**config.mk**
```make
export PLATFORM = asap7
export DESIGN_NAME = egress_fifo_bank
export DESIGN_NICKNAME = d
export VERILOG_FILES = /design/src/rtl/egress_fifo_bank_pkg.sv /design/src/rtl/egress_fifo_bank_lane_fifo.sv /design/src/rtl/egress_fifo_bank.sv
export SDC_FILE = /design/constraint.sdc
export NUM_CORES = 1
export LEC_CHECK = 0
export ABC_AREA = 0
export BUFFER_PORTS_ARGS = -buffer_cell BUFx2_ASAP7_75t_R
export CORE_UTILIZATION = 54
export CORNER = BC
export DETAILED_ROUTE_END_ITERATION = 8
export PLACE_DENSITY_LB_ADDON = 0.2
export SYNTH_ARGS = -nofsm -noshare
export SYNTH_HDL_FRONTEND = slang
export SYNTH_HIERARCHICAL = 1
export SYNTH_MINIMUM_KEEP_SIZE = 0
export SYNTH_SLANG_ARGS = --single-unit
```
**constraint.sdc**
```tcl
# times in ps, capacitances in fF
create_clock -name clk -period 260 [get_ports clk]
set_clock_uncertainty 15 [all_clocks]
set_input_delay 0 -clock clk [delete_from_list [all_inputs] [get_ports clk]]
set_output_delay 0 -clock clk [all_outputs]
set_load 1 [all_outputs]
```
**src/rtl/egress_fifo_bank_pkg.sv**
```systemverilog
// Shared constants for the egress FIFO bank: word width, lane count,
// the init state encoding and the destination field position.
package egress_pkg;

  localparam int        WORD_W     = 10;
  localparam int        LANES      = 4;
  localparam logic [3:0] STATE_INIT = 4'b0001;

  // Destination field inside a word; carried through the FIFOs untouched.
  localparam int DEST_HI = 9;
  localparam int DEST_LO = 8;

endpackage

```
**src/rtl/egress_fifo_bank_lane_fifo.sv**
```systemverilog
// Single-lane FIFO: nonzero words are pushed, pops return the head word
// registered one cycle later as a single-cycle pulse. Occupancy is tracked
// by an explicit count so full and empty never depend on pointer equality.
module lane_fifo #(
  parameter int WORD_W      = egress_pkg::WORD_W,
  parameter int DEPTH       = 4,
  parameter int ALMOST_FULL = 3
) (
  input  logic              clk,
  input  logic              reset,
  input  logic              flush,
  input  logic [WORD_W-1:0] din,
  input  logic              pop,
  output logic [WORD_W-1:0] dout,
  output logic              empty,
  output logic              full,
  output logic              almost_full,
  output logic              ovf,
  output logic              udf,
  output logic              drop
);

  localparam int PTR_W = $clog2(DEPTH);
  localparam int CNT_W = $clog2(DEPTH + 1);

  logic [WORD_W-1:0] mem [DEPTH];
  logic [PTR_W-1:0]  wr_ptr;
  logic [PTR_W-1:0]  rd_ptr;
  logic [CNT_W-1:0]  count;

  logic push_req;
  logic push_ok;
  logic pop_ok;

  // A zero word is idle and never a push; flush masks all requests.
  assign push_req = !flush && (|din);
  assign push_ok  = push_req && !full;
  assign pop_ok   = !flush && pop && !empty;
  // A push into a full lane is lost even if a pop frees a slot this cycle.
  assign drop     = push_req && full;

  assign empty       = (count == '0);
  assign full        = (count == CNT_W'(DEPTH));
  assign almost_full = (count >= CNT_W'(ALMOST_FULL));

  // Storage array: written only on an accepted push, no reset needed.
  always_ff @(posedge clk) begin
    if (push_ok) mem[wr_ptr] <= din;
  end

  // Pointers, occupancy, output pulse and sticky error flags.
  always_ff @(posedge clk or posedge reset) begin
    if (reset) begin
      wr_ptr <= '0;
      rd_ptr <= '0;
      count  <= '0;
      dout   <= '0;
      ovf    <= 1'b0;
      udf    <= 1'b0;
    end else if (flush) begin
      wr_ptr <= '0;
      rd_ptr <= '0;
      count  <= '0;
      dout   <= '0;
      ovf    <= 1'b0;
      udf    <= 1'b0;
    end else begin
      if (push_ok) wr_ptr <= wr_ptr + PTR_W'(1);
      if (pop_ok)  rd_ptr <= rd_ptr + PTR_W'(1);
      count <= count + CNT_W'(push_ok) - CNT_W'(pop_ok);
      dout  <= pop_ok ? mem[rd_ptr] : '0;
      if (drop)          ovf <= 1'b1;
      if (pop && empty)  udf <= 1'b1;
    end
  end

endmodule

```
**src/rtl/egress_fifo_bank.sv**
```systemverilog
// Egress FIFO bank: one lane_fifo per routed mux output lane, with a
// shared init flush. Optional macro DROP_CNT_EN adds DropCount, a
// saturating total of pushes rejected across all lanes.
module egress_fifo_bank #(
  parameter int WORD_W      = egress_pkg::WORD_W,
  parameter int DEPTH       = 4,
  parameter int ALMOST_FULL = 3
) (
  input  logic              clk,
  input  logic              reset,
  input  logic [3:0]        state,
  input  logic [WORD_W-1:0] In0,
  input  logic [WORD_W-1:0] In1,
  input  logic [WORD_W-1:0] In2,
  input  logic [WORD_W-1:0] In3,
  input  logic              Pop0,
  input  logic              Pop1,
  input  logic              Pop2,
  input  logic              Pop3,
  output logic [WORD_W-1:0] Data0,
  output logic [WORD_W-1:0] Data1,
  output logic [WORD_W-1:0] Data2,
  output logic [WORD_W-1:0] Data3,
  output logic [3:0]        Empty,
  output logic [3:0]        Full,
  output logic [3:0]        AlmostFull,
  output logic [3:0]        Overflow,
  output logic [3:0]        Underflow
`ifdef DROP_CNT_EN
  ,
  output logic [7:0]        DropCount
`endif
);

  import egress_pkg::*;

  logic              flush;
  logic [WORD_W-1:0] din  [LANES];
  logic [WORD_W-1:0] dout [LANES];
  logic [LANES-1:0]  pop;
  logic [LANES-1:0]  drop;

  assign flush = (state == STATE_INIT);

  assign din[0] = In0;
  assign din[1] = In1;
  assign din[2] = In2;
  assign din[3] = In3;
  assign pop    = {Pop3, Pop2, Pop1, Pop0};

  assign Data0 = dout[0];
  assign Data1 = dout[1];
  assign Data2 = dout[2];
  assign Data3 = dout[3];

  for (genvar i = 0; i < LANES; i++) begin : g_lane
    lane_fifo #(
      .WORD_W      (WORD_W),
      .DEPTH       (DEPTH),
      .ALMOST_FULL (ALMOST_FULL)
    ) u_lane (
      .clk         (clk),
      .reset       (reset),
      .flush       (flush),
      .din         (din[i]),
      .pop         (pop[i]),
      .dout        (dout[i]),
      .empty       (Empty[i]),
      .full        (Full[i]),
      .almost_full (AlmostFull[i]),
      .ovf         (Overflow[i]),
      .udf         (Underflow[i]),
      .drop        (drop[i])
    );
  end

`ifdef DROP_CNT_EN
  localparam int SUM_W = $clog2(LANES + 1);

  // Add this cycle's drops, clamping at the all-ones value.
  function automatic logic [7:0] sat_add8(input logic [7:0] a, input logic [SUM_W-1:0] b);
    logic [8:0] s;
    s = {1'b0, a} + 9'(b);
    return s[8] ? 8'hFF : s[7:0];
  endfunction

  logic [SUM_W-1:0] drop_sum;

  // Number of lanes rejecting a push this cycle.
  always_comb begin
    drop_sum = '0;
    for (int i = 0; i < LANES; i++) drop_sum = drop_sum + SUM_W'(drop[i]);
  end

  // Saturating drop total, cleared by reset or init.
  always_ff @(posedge clk or posedge reset) begin
    if (reset)      DropCount <= '0;
    else if (flush) DropCount <= '0;
    else            DropCount <= sat_add8(DropCount, drop_sum);
  end
`else
  logic unused_drop;
  assign unused_drop = ^drop;
`endif

endmodule
```
==> results.txt, run 1 <==
The run finished with clean final reports. Across the run, the number of max-cap violations was 0. After clock tree synthesis, the clock-pin slew on the worst setup and hold paths is 13 ps. The total routed wirelength came out at 3.55 mm. Dividing the detail-routed wire length by the instance count gives 1.88 um. The transition time at the pin with the least slew margin is 126 ps.

The number of placed cells counting well taps is 1518. The most frequent cell after synthesis is INVx1. The area share of the leading cell type in the synthesized netlist came out at 27.9%. In this run the tool buffered the top-level ports with 109 buffer cells. Counting along the longest clock path gives a buffer depth of 3. The sequential cell area fraction in the yosys report came out at 45.2%. The required time of the critical path is 303 ps. The number of non-filler instances in the completed layout is 1892. The CTS sink count came out at 236. The number of instances in the synthesized netlist came out at 1264. The cell type of the slowest stage on the worst timing path is DFFASRHQNx1. For this design the static power due to leakage is 0.117 uW. The top-level I/O count came out at 110. STA classifies the critical path startpoint as a flop.

Data arrives at the worst endpoint at 293 ps. The via count is 12800. The global route total overflow is 0.

The floorplan has 64 rows. After synthesis the netlist holds a flip-flop and latch count of 236. Once the floorplan was initialized, standard cells occupied 55.1% of the core.

Using the TritonRoute via totals, the vias-per-cell ratio works out to 6.78. The number of cells on the worst hold path came out at 8. The horizontal die dimension is 19.6 um. The post-detailed-route DRC marker count is 0. The global-route total usage across every layer came out at 11.0%. The floorplan step defined a die boundary enclosing 384 um2. The async set or reset register ratio after synthesis is 32.2%.

The analysis attributes to net switching a power of 2750 uW. The pin count of the biggest net entering global routing came out at 43. Measured in cells, the most critical reg-to-reg path has a length of 9. The nature of the critical path endpoint is a flop. The share of total power dissipated in the clock network is 13.3%.

Summed over all instances, the cell type with the most area after synthesis is DFFHQNx1. The first global-routing pass estimated 5.71 mm of wire. By area the synthesized netlist is led by DFFHQNx1 (28%), DFFASRHQNx1 (17%), OA21x2 (7.8%).

The first-iteration detailed-routing DRC count came out at 246. The critical path in this run is classified as reg2reg. Measured on the finished design, the core utilization comes to 68.2%. The via count of the first global-routing pass is 12000. The worst register-to-register path begins at g_lane[3].u_lane/count[2]. The area inside the core boundary came out at 303 um2. The number of buffers created by CTS came out at 27. The highest ir drop seen on vdd is 0.00825 V.

The total number of H-tree levels came out at 1. The total setup buffers inserted after CTS came out at 0. The root cell of the clock tree is BUFx4.

The placed wire-length estimate came out at 2.16 mm. The CTS tree is done. The worst min-delay path class is in2reg. In this run the critical register-to-register path is captured at g_lane[3].u_lane/count[2]. In this run the vertical extent of the chip is 19.6 um. Power spread over the standard cell area amounts to 40100 nW/um2. The number of nets with antenna violations after detailed routing came out at 0. The number of nets in the final layout is 1798. The worst hold path startpoint is In0[8]. The fmax is 4000 MHz.

The fraction of the cycle the final worst path needs is 96.1%. The iteration count of the initial detailed-routing pass came out at 4. The worst hold path terminates at g_lane[0].u_lane/mem[0][8]. The congestion estimate from routability-driven global placement came to 0.546. The cell area that synthesis handed to floorplanning was 167 um2. The number of hold violations in the final report is 0.

0 antenna diodes ended up in the layout. The largest fanout on the critical path is 6. Counting instances in the post-synthesis netlist gives the leading cell types as INVx1 (196), DFFHQNx1 (160), OA21x2 (128). The number of pins exceeding their max-slew limit in the final report is 0.

The worst relative slew slack is 60.6%. The layout cell share with drive strength beyond 1 is 47.0%. Of the total power, the share spent switching nets is 33.1%. The post-route total power came out at 8300 uW.

The final worst hold slack is 3.82 ps. On the worst path, the slowest cell contributes a delay of 54 ps. The total of cells resized after clock tree synthesis is 0. The post-synthesis average cell area is 0.132 um2. The internal portion of total power came out at 5550 uW.

Traced cell by cell, the critical path runs through INVx1 -> NAND2x1 -> INVx2 -> OR3x1 -> NAND2x1 -> FAx1 -> XNOR2x2 -> XNOR2x2 -> AND2x2. Per report_power, the combinational group accounts for 50.1% of the total. The number of distinct library cells after synthesis came out at 32.

The number of warnings printed during yosys synthesis came out at 36. The area overhead of the layout relative to synthesis came out at 23.9%. At the later pin of the worst-skew pair, clock insertion delay measures 73 ps.

The fill cell instance count of the final layout came out at 1510. Setup repair after global routing left no endpoint under its margin. The most used flip-flop cell after synthesis is DFFHQNx1. The setup slack of the worst register-to-register path is 10 ps.

The part of the power in registers came out at 36.7%. The final setup violation count is 0. The clock period could shrink to 250 ps.
## power by group through the flow
stage	Sequential [uW]	Clock, uW	Combinational (uW)
finish	3050	1100	4160
global route	3080	1150	4340
CTS	3040	1110	4110
detailed placement	3090	0	3790
global placement	3080	0	3770
floorplan	3030	0	3410
## layer usage
layer	routed length, um	part of all wire (%)	track usage (%)
M4	371	10	2.60
M7	0	0	0
M5	119	3.4	2.31
M2	1310	37	25.9
M6	0	0	0
M3	1750	49	22.8
## what timing repair did
action                                 in CTS  in global routing
endpoints found under the hold margin     303                  8
hold buffers                              317                  8
setup endpoints to repair                   0                  0
## kinds of logic (layout without fill, tap and decap cells)
| logic type | Yosys count | in the layout | synth area share [%] |
|---|---|---|---|
| fa+ha+maj | 4 | 4 | 0.489 |
| buf+inv | 288 | 716 | 10.3 |
| compound gates | 362 | 362 | 22.7 |
| xor+xnor | 12 | 12 | 1.15 |
| other cells | 4 | 76 | 0.105 |
| simple gates | 358 | 358 | 20.1 |
| flops | 236 | 236 | 45.2 |
## layout make-up
class | count | area [um2] | share of cell area [%]
tie cells | 76 | 3.32 | 1.61
inverters | 200 | 8.81 | 4.26
flip-flops and latches | 236 | 75.5 | 36.5
clock buffers | 47 | 6.56 | 3.17
clock inverters | 2 | 0.117 | 0.0564
repair buffers | 467 | 34.7 | 16.8
well taps | 128 | 3.73 | 1.80
multi-input cells | 736 | 74.2 | 35.9
## metrics by stage
step / instance area [um2] / setup TNS (ps) / setup slack (ps)
after floorplan: 170 / -0.270 / -0.270
after global placement: 177 / 0 / 19.8
after detailed placement: 177 / 0 / 14.2
after CTS: 206 / 0 / 11.8
after global routing: 207 / 0 / 2.80
final: 207 / 0 / 10.2
## registers in the layout (all words and copies together), names as in the netlist
signal / count
g_lane.u_lane/count: 12
g_lane.u_lane/rd_ptr: 8
g_lane.u_lane/dout: 40
g_lane.u_lane/ovf: 4
g_lane.u_lane/wr_ptr: 8
g_lane.u_lane/udf: 4
g_lane.u_lane/mem: 160
## critical path: cells and delay by family, from the launching register on
family        cells  cell delay (ps)
simple gates      4               81
flops             1               54
fa+ha+maj         1               18
buf+inv           2               22
xor+xnor          2               44
## worst max path at each step
stage                           endpoint  slack [ps]                      start
2_1_floorplan  g_lane[3].u_lane/count[2]        -0.3  g_lane[3].u_lane/count[1]
3_3_place_gp   g_lane[1].u_lane/count[2]          20  g_lane[1].u_lane/count[2]
3_5_place_dp   g_lane[3].u_lane/count[2]          14  g_lane[3].u_lane/count[2]
4_1_cts        g_lane[3].u_lane/count[2]          12  g_lane[3].u_lane/count[2]
5_1_grt        g_lane[3].u_lane/count[2]           3  g_lane[3].u_lane/count[2]
6_report       g_lane[3].u_lane/count[2]          10  g_lane[3].u_lane/count[2]
## cell usage in the layout (no fill, tap or decap), drive strengths merged
cell / instances
OAI21: 5
NOR2: 20
AO21: 101
OR2: 18
OA211: 88
NOR3: 8
DFFHQN: 160
AND2: 24
XNOR2: 12
AND3: 53
OR4: 56
NAND2: 107
OA21: 128
FA: 4
BUF: 514
TIEHI: 76
OR3: 60
NAND3: 3
DFFASRHQN: 76
AND4: 9
AOI21: 40
INV: 202
(Power assumes the default switching activity.)
==> run 2, diff against run 1 <==
Settings changed: CORE_UTILIZATION 54 to 40, REMOVE_ABC_BUFFERS set to 1.
==> run 2 against run 1 <==
  * Non-clock buffer count rose by 20
  * Die area rose by 31%
  * Total power rose by 3.0%
  * Routed wire length rose by 4.0%
  * Via count fell by 1.5%
  * Sequential cell count did not move
  * Critical path depth did not move
  * Maximum frequency rose by 1.0%
  * Sequential power barely moved
  * Final cell count rose by 2.5%
  * Critical path type unchanged
  * Critical endpoint is now g_lane[1].u_lane/count[2]
  * Largest cell class unchanged
  * Highest routed layer unchanged
==> results.txt, run 2 (synthesis results as in run 1) <==
The run finished with clean final reports. The clock tree buffer depth came out at 3 (unchanged). The most flop-heavy register is g_lane.u_lane/mem. The total number of H-tree levels is 1 (unchanged). The net switching power figure is 2780 uW (+0.92%). The library cell used most frequently in the layout, excluding fill and tap cells, is BUFx2. The highest ir drop seen on vdd came to 0.0111 V (+34%). The fraction of the cycle the final worst path needs came out at 95.1% (-0.96 points). The number of placed cells counting well taps came out at 1554 (+2.4%).

In the layout the commonest cells are BUFx2 (451), INVx1 (196), DFFHQNx1 (160). The leakage power is 0.120 uW (+2.7%). The iteration count of the initial detailed-routing pass came out at 4 (unchanged). The global-route M2 utilization came to 20.9% (-5.0 points). The via count is 12600 (-1.5%). The worst relative slew slack was 57.5% (-3.1 points). The final instance area is 211 um2 (+1.9%).

The CTS sink count is 236 (unchanged). The global-route total usage across every layer came out at 8.85% (-2.2 points). The count of inserted antenna diode cells is 0 (unchanged).

The worst hold path begins at Pop1. The part of the power in registers came out at 35.6% (-1.1 points). The first-pass GRT wire length is 5.95 mm (+4.2%).

The routability congestion estimate came out at 0.543 (-0.51%). The row count was 75 (+17%). The initial core utilization is 40.5% (-15 points). The worst setup path is captured at a flop. The final routed wire length divided by cell count is 1.90 um (+1.4%). The number of vias per cell is 6.51 (-4.0%). The number of hold violations in the final report came out at 0 (unchanged). The largest fanout on the critical path is 6 (unchanged).

The transition time at the pin with the least slew margin came out at 136 ps (+9.80 ps). The layout cell share with drive strength beyond 1 is 47.8% (+0.83 points). The post-route total power is 8560 uW (+3.0%). The number of pins exceeding their max-slew limit in the final report came out at 0 (unchanged). The power density over the cells is 40600 nW/um2 (+1.1%). The CTS tree is done. The die boundary height is 22.4 um (+15%). The global routing stage identified its most utilized layer as M2. The total routed wirelength is 3.69 mm (+4.0%). The clock transition at the registers of the reported paths is 12 ps (about the same). The largest registers in the layout are g_lane.u_lane/mem x160, g_lane.u_lane/dout x40, g_lane.u_lane/count x12. The global route total overflow was 0 (unchanged). The switching share of total power is 32.5% (-0.68 points). The post-detailed-route DRC marker count is 0 (unchanged). The area inside the core boundary came out at 412 um2 (+36%). The top-level I/O count came out at 110 (unchanged). The required time of the critical path was 310 ps (+7 ps). The minimum clock period is 247 ps (-2.51 ps).

The die area came out at 503 um2 (+31%). The share of total power in the clock network came to 15.4% (+2.1 points). The power share of the combinational group is 49.0% (-1.1 points). The M4 usage is 1.94% (-0.66 points). The number of max-cap violations is 0 (unchanged). Setup repair after global routing left no endpoint under its margin. The most critical setup path has its startpoint at g_lane[1].u_lane/count[0]. The path class of the tightest hold or removal check is in2reg. The pin count of the biggest net entering global routing is 43 (unchanged).

The internal portion of total power was 5780 uW (+4.1%). The critical path is of the reg2reg type. The number of buffers created by CTS is 30 (+11%). The tree is rooted in a BUFx4. The reg-to-reg critical path startpoint is g_lane[1].u_lane/count[0].

The data arrival time of the critical path is 297 ps (+4 ps). The horizontal die dimension is 22.4 um (+15%). The number of nets in the final layout is 1821 (+1.3%).

The fmax came out at 4040 MHz (+1.0%). The final setup violation count came out at 0 (unchanged). The number of flip-flops under the largest register name came out at 160 (unchanged). The clock latency of the later-clocked register in the worst-skew pair came out at 77 ps (+4 ps). The placed wire-length estimate came to 2.27 mm (+5.3%).

The via count of the first global-routing pass came out at 11900 (-0.64%). The total cell area at the placement stage came out at 179 um2 (+1.1%). The fill cell instance count of the final layout is 2229 (+48%). The M3 global-route usage came out at 18.4% (-4.4 points).

The number of non-filler instances in the completed layout is 1940 (+2.5%). The area overhead of the layout relative to synthesis is 26.3%. The first-iteration detailed-routing DRC count came out at 251 (+2.0%). STA classifies the critical path startpoint as a flop. The number of nets with antenna violations after detailed routing came out at 0 (unchanged). The number of port buffers came to 109 (unchanged). The total of cells resized after clock tree synthesis is 0 (unchanged).
run 2: what timing repair did:
action	in CTS	in global routing
hold buffers	326	5
hold endpoints to repair	311	10
setup buffers	0	0
run 2: worst paths after layout:
| kind | endpoint | slack, ps | cells after the start |
|---|---|---|---|
| min | g_lane[1].u_lane/rd_ptr[0] | 3 | 8 |
| max in group asynchronous | g_lane[2].u_lane/dout[1] | 195 | 7 |
| min in group asynchronous | g_lane[3].u_lane/rd_ptr[0] | 5 | 7 |
| max | g_lane[1].u_lane/count[2] | 13 | 9 |
| max reg2reg | g_lane[1].u_lane/count[2] | 13 | 9 |
| min reg2reg | g_lane[3].u_lane/mem[1][3] | 30 | 2 |
run 2: final cells by class:
type,instances,area (um2),share of cell area (%)
flip-flops and latches,236,75.5,35.8
inverters,200,8.81,4.17
clock inverters,1,0.117,0.0553
clock buffers,54,8.22,3.90
repair buffers,487,36.4,17.3
multi-input cells,736,74.2,35.2
tie cells,76,3.32,1.58
well taps,150,4.37,2.07
run 2: power by group through the flow:
stage / clock network [uW] / logic, uW / registers, uW
6_report: 1320 / 4190 / 3050
5_1_grt: 1380 / 4390 / 3090
4_1_cts: 1340 / 4190 / 3050
3_5_place_dp: 0 / 3870 / 3090
3_3_place_gp: 0 / 3850 / 3090
2_1_floorplan: 0 / 3030 / 3230
run 2: stage by stage:
stage	utilization (%)	setup TNS, ps	hold slack (ps)	setup slack [ps]
final	51.2	0	2.52	12.7
after global routing	51.2	0	1.10	6.36
after floorplan	-	-27.5	-11.4	-11.4
after global placement	43.3	0	5.02	16.2
after CTS	51.1	0	-26.7	12.6
after detailed placement	43.3	0	5.39	14.2
run 2: metal layers:
layer,vias up,routed length (um)
M2,6861,1510
M6,0,0
M7,-,0
M1,5147,-
M5,0,92
M4,97,275
M3,530,1810
run 2: worst max-delay path, stage by stage (launching register included):
cell and delay, ps:
DFFASRHQNx1 54, AND2x2 27, NAND2x2 11, INVx2 7, OR3x1 26, NAND2x1 17
FAx1 18, XNOR2x2 24, XNOR2x2 20, AND2x2 14
==> run 3, diff against run 2 <==
Settings changed: ABC_CLOCK_PERIOD_IN_PS set to 260, GPL_TIMING_DRIVEN set to 0, SKIP_LAST_GASP set to 1.
==> run 3 against run 2 <==
  * Global-route usage grew 0.13 points
  * Design area grew 2.4%
  * Clock power grew 5%
  * Total power grew 2.6%
  * Combinational power grew 1%
  * Worst setup slack lost 12 ps
  * Final cell count grew 3.0%
  * Core utilization grew 1.2 points
  * Via count grew 6.0%
  * Sequential cell count is the same
  * Hold slack lost 1.9 ps
  * Maximum frequency shrank 4.5%
==> results.txt, run 3 (synthesis results as in run 1) <==
The flow ran to the end, and the final reports show no timing, DRC or antenna violations. The total cell area at the placement stage is 174 um2 (-2.4%). The final worst hold slack is 0.575 ps (-1.95 ps). The share of total power in the clock network is 15.7% (+0.3 points). The total area of sequential cells came out at 75.5 um2 (unchanged). The iteration count of the initial detailed-routing pass came out at 4 (unchanged). The post-detailed-route DRC marker count is 0 (unchanged).

The total number of H-tree levels is 1 (unchanged). The number of vias per cell was 6.70 (+2.8%). The slowest stage of the critical path belongs to the cell DFFASRHQNx1. Clock tree synthesis selected as its root buffer the cell BUFx4. The CTS tree is done. The largest fanout on the critical path is 11 (+5). The initial core utilization came out at 40.5% (unchanged). The area used by multi-input combinational logic is 74.7 um2 (+0.63%).

The layout cell share with drive strength beyond 1 is 50.0% (+2.2 points). The number of buffers created by CTS is 30 (unchanged). The clock transition at the registers of the reported paths is 13 ps (about the same).

The net switching power figure came out at 2840 uW (+2.3%). The highest cell delay on the worst timing path came out at 52 ps (-2 ps). The fmax is 3860 MHz (-4.5%). The routability congestion estimate came out at 0.544 (+0.11%). The worst setup path is launched from a flop.

The power share of the combinational group is 48.4% (-0.6 points). The number of hold violations in the final report is 0 (unchanged). The via count came to 13400 (+6.0%). In this run the critical register-to-register path is captured at g_lane[0].u_lane/count[2]. The depth of the most critical reg-to-reg path was 8 (-1). The worst setup path category is reg2reg. The family of cells with the greatest summed delay on the critical path is simple AND/OR/NAND/NOR gates. The number of port buffers is 109 (unchanged).

The switching share of total power came to 32.4% (-0.094 points). The die area is 503 um2 (unchanged). Leaving out fill and tap cells, the most frequent cells in the layout are BUFx2 (516), INVx1 (197), DFFHQNx1 (160). Leaving out fill and tap cells, the most frequent cell in the layout is BUFx2. The number of cells on the worst hold path came out at 9 (+1).

The final routed wire length divided by cell count came out at 1.97 um (+3.6%). The number of buffer and inverter instances along the worst setup path is 0 (-1). The top-level I/O count is 110 (unchanged). Relative to the synthesized area, the layout overhead comes to 29.3%. The minimum clock period is 259 ps (+11.6 ps). STA classifies the critical path endpoint as a flop. The placed wire-length estimate came to 2.15 mm (-5.4%).

Ranked by flip-flop count, first place goes to g_lane.u_lane/mem. The first-pass GRT wire length came to 6.00 mm (+0.93%). The fraction of the cycle the final worst path needs was 99.6% (+4.5 points). The required time of the critical path came out at 308 ps (-2 ps). The power density over the cells is 40600 nW/um2 (+0.20%).

The internal portion of total power is 5940 uW (+2.8%). The final setup violation count is 0 (unchanged). The data arrival time of the critical path is 307 ps (+10 ps). The number of nets with antenna violations after detailed routing was 0 (unchanged). The final instance area came out at 216 um2 (+2.4%). The global-route total usage across every layer is 8.97% (+0.13 points). The horizontal die dimension was 22.4 um (unchanged). The fill cell instance count of the final layout was 2210 (-0.85%). The signal on the critical path passes through AND3x1 -> OR2x2 -> NOR2x2 -> NAND2x1 -> FAx1 -> XNOR2x2 -> XNOR2x2 -> AND2x2.

The first-iteration detailed-routing DRC count is 256 (+2.0%). For hold timing, the worst endpoint is g_lane[1].u_lane/count[1]. The total routed wirelength is 3.94 mm (+6.7%). In the final layout, the registers with the most flip-flops are g_lane.u_lane/mem x160, g_lane.u_lane/dout x40, g_lane.u_lane/count x12. The count of inserted antenna diode cells came out at 0 (unchanged). The number of nets in the final layout is 1879 (+3.2%). The clock tree buffer depth is 3 (unchanged).

The critical path's most frequent cell is XNOR2x2. The area inside the core boundary came out at 412 um2 (unchanged). The row count is 75 (unchanged). The transition time at the pin with the least slew margin came out at 198 ps (+61.8 ps). The setup slack of the worst register-to-register path is 1 ps (-12 ps). The CTS sink count came to 236 (unchanged). The final sum of negative setup slack was 0 ps (unchanged).

The path class of the tightest hold or removal check is in2reg. The number of pins exceeding their max-slew limit in the final report came out at 0 (unchanged). The worst relative slew slack came to 38.2% (-19 points). The global route total overflow is 0 (unchanged). The number of max-cap violations is 0 (unchanged). The via count of the first global-routing pass is 12000 (+1.1%). Setup repair after global routing could not meet its margin everywhere. In this run the most critical hold path is launched from Pop1.

The number of flip-flops under the largest register name is 160 (unchanged). The post-route total power is 8780 uW (+2.6%). The part of the power in registers is 35.9% (+0.3 points).

The leakage power came out at 0.123 uW (+2.5%). The pin count of the biggest net entering global routing came to 43 (unchanged). The clock latency of the later-clocked register in the worst-skew pair is 76 ps (about the same). The startpoint identified for the worst register-to-register timing path is g_lane[0].u_lane/count[2]. The highest ir drop seen on vdd came out at 0.0103 V (-6.7%). The die boundary height came out at 22.4 um (unchanged).
-- run 3: cell types whose count changed in the layout (fill, tap and decap cells not counted), sizes merged --
cell  before  now
BUF      541  599
INV      201  202
-- run 3: worst max path at each step --
stage | start | to | slack [ps] | cells after the start
after floorplan | g_lane[3].u_lane/count[1] | g_lane[3].u_lane/count[2] | -11 | 9
after global placement | state[3] | g_lane[2].u_lane/count[2] | -60 | 9
final | g_lane[0].u_lane/count[2] | g_lane[0].u_lane/count[2] | 1 | 8
after global routing | g_lane[0].u_lane/count[2] | g_lane[0].u_lane/count[2] | -10 | 8
after detailed placement | state[3] | g_lane[2].u_lane/count[2] | -63 | 9
after CTS | g_lane[0].u_lane/count[1] | g_lane[0].u_lane/count[2] | -4 | 9
-- run 3: worst register-to-register path, delay by kind of cell (launching register included) --
family | cells | stage delay (ps)
xor gates and xnor gates | 2 | 44
adders and majority gates | 1 | 20
DFF | 1 | 52
and+or+nand+nor | 5 | 115
-- run 3: metal layers --
metal  up-vias  wire (um)  GRT usage (%)
M1        5264          -              -
M2        7359       1560           21.2
M3         664       1950           18.9
M4         103        329           1.91
M5           0         96           1.54
M6           0          0              0
M7           -          0              0
-- run 3: timing repair --
action / 4_1_cts / 5_1_grt
pin swaps: 2 / 1
setup endpoints to repair: 8 / 12
gates resized for setup: 11 / 6
endpoints found under the hold margin: 300 / 178
hold buffers: 322 / 79
setup buffers: 26 / 9
-- run 3: layout make-up --
class                      instances  area share, %
sequential                       236           34.9
multi-input combinational        736           34.6
timing repair buffer             545           18.7
inverter                         200           4.12
clock buffer                      54           4.04
tap                              150           2.02
tie                               76           1.54
clock inverter                     2         0.0540
-- run 3: power groups by stage --
stage / Clock, uW / Sequential, uW / Combinational, uW
5_1_grt: 1440 / 3200 / 4450
2_1_floorplan: 0 / 3230 / 3030
3_3_place_gp: 0 / 3310 / 3550
6_report: 1380 / 3150 / 4250
3_5_place_dp: 0 / 3310 / 3560
4_1_cts: 1400 / 3200 / 4110
-- run 3: metrics by stage --
stage               util (%)  std cells  setup WS (ps)
detailed placement      42.2       1507          -62.5
floorplan                  -       1248          -11.4
CTS                     50.8       1911          -3.78
finish                  52.4       1999           1.16
global placement        42.2       1507          -59.8
global route            52.4       1999          -9.58
